==> config.mk <==
export PLATFORM = ihp-sg13g2
export DESIGN_NAME = fetch_unit
export DESIGN_NICKNAME = d
export VERILOG_FILES = /design/src/rtl/fetch_unit.sv
export SDC_FILE = /design/constraint.sdc
export NUM_CORES = 1
export LEC_CHECK = 0
export BUFFER_PORTS_ARGS = -buffer_cell sg13g2_buf_2
export CAP_MARGIN = 25
export CORE_MARGIN = 22
export CORE_UTILIZATION = 45
export DETAILED_ROUTE_END_ITERATION = 6
export HOLD_SLACK_MARGIN = 0.02
export PLACE_DENSITY = 0.81
export SYNTH_ARGS = -nofsm -noshare
export SYNTH_HDL_FRONTEND = slang
export SYNTH_SLANG_ARGS = --single-unit
==> constraint.sdc <==
create_clock -name clk -period 2.25 [get_ports clk]
set_input_delay 0 -clock clk [delete_from_list [all_inputs] [get_ports clk]]
set_output_delay 0 -clock clk [all_outputs]
set_load 0.02 [all_outputs]
==> src/rtl/fetch_unit.sv <==
// Instruction fetch: FETCH -> HOLD -> EXEC loop, min 3 cycles/instr; imem_req held until ack, instr held until ready.
// Optional perf counters built only when FETCH_PERF_CNT_EN is defined.
module fetch_unit #(
  parameter logic [31:0] RESET_PC = 32'h0000_0000
) (
  input  logic        clk,
  input  logic        rst,
  output logic        imem_req,
  output logic [31:0] imem_addr,
  input  logic        imem_ack,
  input  logic [31:0] imem_rdata,
  output logic        instr_valid,
  input  logic        instr_ready,
  output logic [31:0] instr,
  output logic [5:0]  opcode,
  output logic [31:0] pc_out,
  input  logic        resolve_valid,
  input  logic        branch,
  input  logic        bne,
  input  logic        jump,
  input  logic        zero,
  output logic [31:0] instr_count,
  output logic [31:0] redirect_count
);

  typedef enum logic [1:0] {
    FETCH = 2'd0,
    HOLD  = 2'd1,
    EXEC  = 2'd2
  } state_t;

  state_t      state;
  state_t      state_nxt;
  logic [31:0] pc;
  logic [31:0] instr_q;
  logic [31:0] pc4;
  logic [31:0] br_off;
  logic [31:0] next_pc;
  logic        taken;

  always_ff @(posedge clk) begin
    if (rst) begin
      state <= FETCH;
    end else begin
      state <= state_nxt;
    end
  end

  always_comb begin
    state_nxt = state;
    case (state)
      FETCH:   if (imem_ack)      state_nxt = HOLD;
      HOLD:    if (instr_ready)   state_nxt = EXEC;
      EXEC:    if (resolve_valid) state_nxt = FETCH;
      default:                    state_nxt = FETCH;
    endcase
  end

  always_comb begin
    imem_req    = 1'b0;
    instr_valid = 1'b0;
    case (state)
      FETCH:   imem_req    = 1'b1;
      HOLD:    instr_valid = 1'b1;
      default: ;
    endcase
  end

  // Next-PC selection; jump overrides any branch condition.
  assign pc4     = pc + 32'd4;
  assign br_off  = {{14{instr_q[15]}}, instr_q[15:0], 2'b00};
  assign taken   = (branch & zero) | (bne & ~zero);

  always_comb begin
    next_pc = pc4;
    if (jump) begin
      next_pc = {pc4[31:28], instr_q[25:0], 2'b00};
    end else if (taken) begin
      next_pc = pc4 + br_off;
    end
  end

  always_ff @(posedge clk) begin
    if (rst) begin
      pc <= RESET_PC;
    end else if (state == EXEC && resolve_valid) begin
      pc <= next_pc;
    end
  end

  always_ff @(posedge clk) begin
    if (rst) begin
      instr_q <= 32'd0;
    end else if (state == FETCH && imem_ack) begin
      instr_q <= imem_rdata;
    end
  end

  assign imem_addr = pc;
  assign pc_out    = pc;
  assign instr     = instr_q;
  assign opcode    = instr_q[31:26];

`ifdef FETCH_PERF_CNT_EN
  logic [31:0] instr_cnt_q;
  logic [31:0] redirect_cnt_q;

  always_ff @(posedge clk) begin
    if (rst) begin
      instr_cnt_q    <= 32'd0;
      redirect_cnt_q <= 32'd0;
    end else begin
      if (state == HOLD && instr_ready) begin
        instr_cnt_q <= instr_cnt_q + 32'd1;
      end
      if (state == EXEC && resolve_valid && (jump || taken)) begin
        redirect_cnt_q <= redirect_cnt_q + 32'd1;
      end
    end
  end

  assign instr_count    = instr_cnt_q;
  assign redirect_count = redirect_cnt_q;
`else
  assign instr_count    = 32'd0;
  assign redirect_count = 32'd0;
`endif

endmodule
# == Word level (Yosys, flattened, before mapping) ==
# Index checks and enable logic that the tools add are counted.
# classes
addsub,2
n_mul,0
div,0
n_lt_le_gt_ge,0
n_eq_ne,5
shift,0
mux,8
bitwise_logic,4
reduce_logical,4
# op_table
cell,count
$mux W32,2
$add A32 B3 Y32 const B,1
$add A32 B32 Y32,1
$mux W2,3
$ne A2 B2 Y1 const B,3
$pmux W2 S3,1
$reduce_and A3 Y1,1
$and A1 B1 Y1,2
$eq A2 B1 Y1 const B,1
$eq A2 B2 Y1 const B,1
$logic_and A1 B1 Y1,2
$logic_not A2 Y1,1
$mux W1,2
$not A1 Y1,1
$or A1 B1 Y1,1
# totals
ff_bits,66
latchBits,0
ram_bits,0
mem_bits_ro,0
input_bits,41
out_inout_bits,168
n_memories,0

# == Logic depth before layout (Yosys ltp) ==
# depth
word_depth,5
depth_mapped,18

# == Least setup slack after synthesis ==
# OpenSTA, ideal clock, no wires.
# synth_timing
path_kind,reg2reg
start,"register pc[4], in the netlist imem_addr[4]"
end,"register pc[29], in the netlist imem_addr[29]"
arrival_time_ns,2.245
setup_slack_ns,-0.112
path_stages_with_launch,16
n_path_buf,3
synth_period_minus_slack_ns,2.362
path_cell_list,dfrbpq_1 buf_8 nand3_1 buf_4 nor4_2 buf_4 nand4_1 nor2_2 xnor2_1 nor3_1 nand4_1 nor4_1 a22oi_1 mux2_1 or4_1 nand2_1
# synth_via
elab_chain_len,4
# synth_lines
element,line,text
"start, declared",34,logic [31:0] pc;
"start signal, assigned",87,pc <= next_pc;
$add A32 B3 Y32 (*),70,assign pc4 = pc + 32'd4;
$add A32 B32 Y32,79,next_pc = pc4 + br_off;
$mux W32,78,end else if (taken) begin
$mux W32 (*),76,if (jump) begin
# Every way passes the cells marked *; elsewhere a longest branch is shown, timed or not.
# A chain may end at the register's enable or synchronous reset.

# == Final worst setup path ==
# layout_timing
start,"register pc[10], in the netlist imem_addr[10]"
end,"register pc[31], in the netlist imem_addr[31]"
# Same word-level chain as after synthesis.

==> flow_summary_export.csv <==
group,metric,value,unit
synthesis,ys_ff_latch,64,
clocking,cts_tree,"done",
route,route.detailed.drc,0,
setup_path,cp_slowest_cell,"sg13g2_dfrbpq_2",
setup_path,critical_path_peak_fanout,6,
global_route,grt_start_max_net_pins,17,
sta,grt_setup_unrepaired,"yes",
route,route.detailed.vias_per_inst,5.75,
global_route,grt-ovfl-total,0,
global_route,grt_pass1_vias,7141,
synthesis,netlist-cell-type-count,38,
global_route,grtUsageTotal,10.1,%
floorplan,ios,209,
clocking,clkTransAtPathRegs,0.03,ns
sta,final.hold.worst_slack,0.135,ns
hold_path,type_of_the_tightest_min_delay_check,"in2reg",
floorplan,die_width,204,microns
run_status,violations,"fanout limit, setup timing",
floorplan,fp.dieArea,0.0418,sq mm
placement,routabilityCongestion,0.592,
setup_path,critical_path_arrival,2.55,ns
clocking,cts_made_buffers,17,
setup_path,worstSetupPathType,"reg2reg",
power_and_ir_drop,powerDensity,239,mW/mm^2
placement,placement.setup.worst_slack,-0.172,ns
run_status,outcome,"finished, violations left",
synthesis,postSynth.topFlopCell,"sg13g2_dfrbpq_1",
placement,io_buf_count,140,
placement,dp.cells,1194,
setup_path,critPathBufInv,4,
sta,fin_skew,0.00647,ns
floorplan,start_util,45.5,%
route,metal2Wirelength,16500,microns
synthesis,synth-warning-count,1,
sta,slew-limit-headroom,87.5,%
sta,report.final.hold_viol_count,0,
final_layout,finalNonFillerCells,1296,
synthesis,netlist_area,0.0116,sq mm
clocking,cts.sink_count,64,
sta,finalSetupViolations,15,
route,vias,7447,
final_layout,final_layout_size_suffix_gt1_share,18.4,%
setup_path,endpoint_kind,"flop",
final_layout,layout.nets,1327,
route,dr_wl_metal3,13500,microns
synthesis,synthCells,971,
setup_path,worst-endpoint-required,2.43,ns
clocking,clock_path_buffers,2,
route,wl,32500,microns
sta,fanout_violations,1,
power_and_ir_drop,max-vdd-ir-drop,4.72,mV
route,drt-wirelength-per-cell,25.1,microns
floorplan,row_count,42,
route,final_antenna_net_count,0,
final_layout,post-route-util,60.3,%
global_route,wire_length_of_the_first_global_routing_pass,48900,microns
global_route,initial_antenna_violation_count,0,
synthesis,synthesis.area_per_instance,11.9,sq um
clocking,htree_num_levels,4,
route,detailroute.wirelength.metal4,2460,microns
setup_path,critPathLaunchType,"flop",
sta,worst_slew_pin_slew,0.313,ns
sta,timing.final.crit_period,2.37,ns
floorplan,die_height,204,microns
floorplan,fp.coreArea,0.0255,sq mm
setup_path,timing.critical_path.max_delay_family,"simple AND/OR/NAND/NOR gates",
sta,final_min_period_over_clock_period,105,%
clocking,insertion_delay,0.30,ns
sta,slew_viol_final,0,
final_layout,area.growth.synth_to_final,32.4,%
sta,max_freq,0.423,GHz
route,drt_iter0_markers,503,
run,maxCapViolCount,0,
route,first_pass_iteration_count_of_the_detailed_router,5,
clocking,cts_root_buf,"sg13g2_buf_8",
setup_path,timing.critical_path.cells,"buf_8, nand4_1, nor4_2, buf_2, nand2b_1, a21o_1, and3_2, nand3_1, a22oi_1, nor4_2, buf_2, buf_8, o21ai_1, o21ai_1, a22oi_1, xor2_1, nor2_1",
synthesis,synth-seq-area-share,27.1,%
sta,post-route-worst-setup-slack,-0.116,ns
final_layout,diodes,0,
setup_path,worst_path_largest_cell_delay,0.22,ns
floorplan,tap-cell-count,0,
power_and_ir_drop,power.static_leakage,727,nW
placement,post-dp-hpwl,25000,microns
final_layout,n_fill_cell,1388,
==> layout make-up <==
| class | count | area, sq um | area share [%] |
|---|---|---|---|
| inverters | 30 | 165 | 1.08 |
| multi-input cells | 682 | 6800 | 44.4 |
| tie cells | 132 | 958 | 6.25 |
| clock buffers | 29 | 836 | 5.45 |
| repair buffers | 359 | 3430 | 22.3 |
| flip-flops and latches | 64 | 3150 | 20.5 |
==> metal layers <==
metal	global-route usage [%]	up-vias	share of wire, %
Metal1	-	3759	-
Metal2	26.0	3273	51
Metal3	15.2	401	41
Metal4	0.479	14	7.6
Metal5	0	-	0.31
==> cell families (layout without fill, tap and decap cells) <==
kind of cell    after synthesis  after routing  share of synthesized area (%)
other cells                   2            132                          0.125
mux                          27             27                           4.23
simple gates                374            374                           28.2
buf+inv                     223            418                           14.7
xor+xnor                     37             37                           4.64
flops                        64             64                           27.1
compound gates              244            244                           21.0
==> worst register-to-register path, stage by stage (launching register included) <==
cell	delay, ns
sg13g2_dfrbpq_2	0.22
sg13g2_buf_8	0.09
sg13g2_nand4_1	0.16
sg13g2_nor4_2	0.20
sg13g2_buf_2	0.14
sg13g2_nand2b_1	0.09
sg13g2_a21o_1	0.08
sg13g2_and3_2	0.16
sg13g2_nand3_1	0.11
sg13g2_a22oi_1	0.13
sg13g2_nor4_2	0.07
sg13g2_buf_2	0.11
sg13g2_buf_8	0.09
sg13g2_o21ai_1	0.16
sg13g2_o21ai_1	0.11
sg13g2_a22oi_1	0.12
sg13g2_xor2_1	0.14
sg13g2_nor2_1	0.06
==> Yosys cell counts (all sizes together), types with 3 or more instances <==
cell    count  area [sq um]
buf       193          1540
nand2     121           885
a21oi     101           927
nor2       93           682
o21ai      82           744
dfrbpq     64          3140
inv        30           163
mux2       27           490
a22oi      25           271
nand3      24           218
xnor2      24           348
nor3       22           221
a221oi     20           290
and2       18           163
nand2b     18           163
a21o       16           203
or2        15           136
nor4       14           207
xor2       13           189
and3       11           140
nor2b      11           103
or3        10           127
nand4       8          87.1
or4         5          72.6
and4        3          43.5
==> state kept, by name (all words and copies together) (netlist names) <==
name	cells
instr	32
imem_addr	30
state	2
==> metrics by stage <==
stage | TNS, ns | power (mW) | cell area (sq um)
final | -1.19 | 3.66 | 15300
after floorplan | 0 | 1.92 | 12600
after global routing | -3.83 | 3.78 | 15300
after detailed placement | -0.976 | 2.03 | 13400
after CTS | -0.481 | 3.67 | 15100
after global placement | -0.132 | 2.03 | 13400
==> repair_timing <==
action                                  CTS  global route
pin swaps                                21            27
endpoints found under the hold margin    38             0
setup buffers                            15            17
resized for setup                        15            26
endpoints found under the setup margin   17            21
hold buffers                             42             0
==> power breakdown <==
group	internal [mW]	switching, mW	total, mW
clock	1.12	0.443	1.57
sequential	1.59	0.0326	1.63
combinational	0.171	0.293	0.465
==> cells in the final DEF (no fill, tap or decap), types with 17 or more instances in the layout <==
cell type,instances
sg13g2_o21ai_1,82
sg13g2_dfrbpq_1,58
sg13g2_buf_1,148
sg13g2_xnor2_1,24
sg13g2_tiehi,64
sg13g2_buf_2,169
sg13g2_a21oi_1,92
sg13g2_inv_1,29
sg13g2_tielo,68
sg13g2_and2_1,17
sg13g2_nor2_1,90
sg13g2_nand2b_1,18
sg13g2_a221oi_1,20
sg13g2_mux2_1,27
sg13g2_nand2_1,118
sg13g2_nand3_1,24
sg13g2_dlygate4sd3_1,42
sg13g2_a22oi_1,25
==> final timing paths <==
check,from,cells past startpoint,end,slack [ns]
max,imem_addr[10]$_SDFFE_PP0P_,17,imem_addr[31]$_SDFFE_PP0P_,-0.12
min,jump,4,imem_addr[27]$_SDFFE_PP0P_,0.13
max reg2reg,imem_addr[10]$_SDFFE_PP0P_,17,imem_addr[31]$_SDFFE_PP0P_,-0.12
min reg2reg,instr[27]$_SDFFE_PP0P_,2,instr[27]$_SDFFE_PP0P_,0.31
Power figures use the tool's default switching activity.
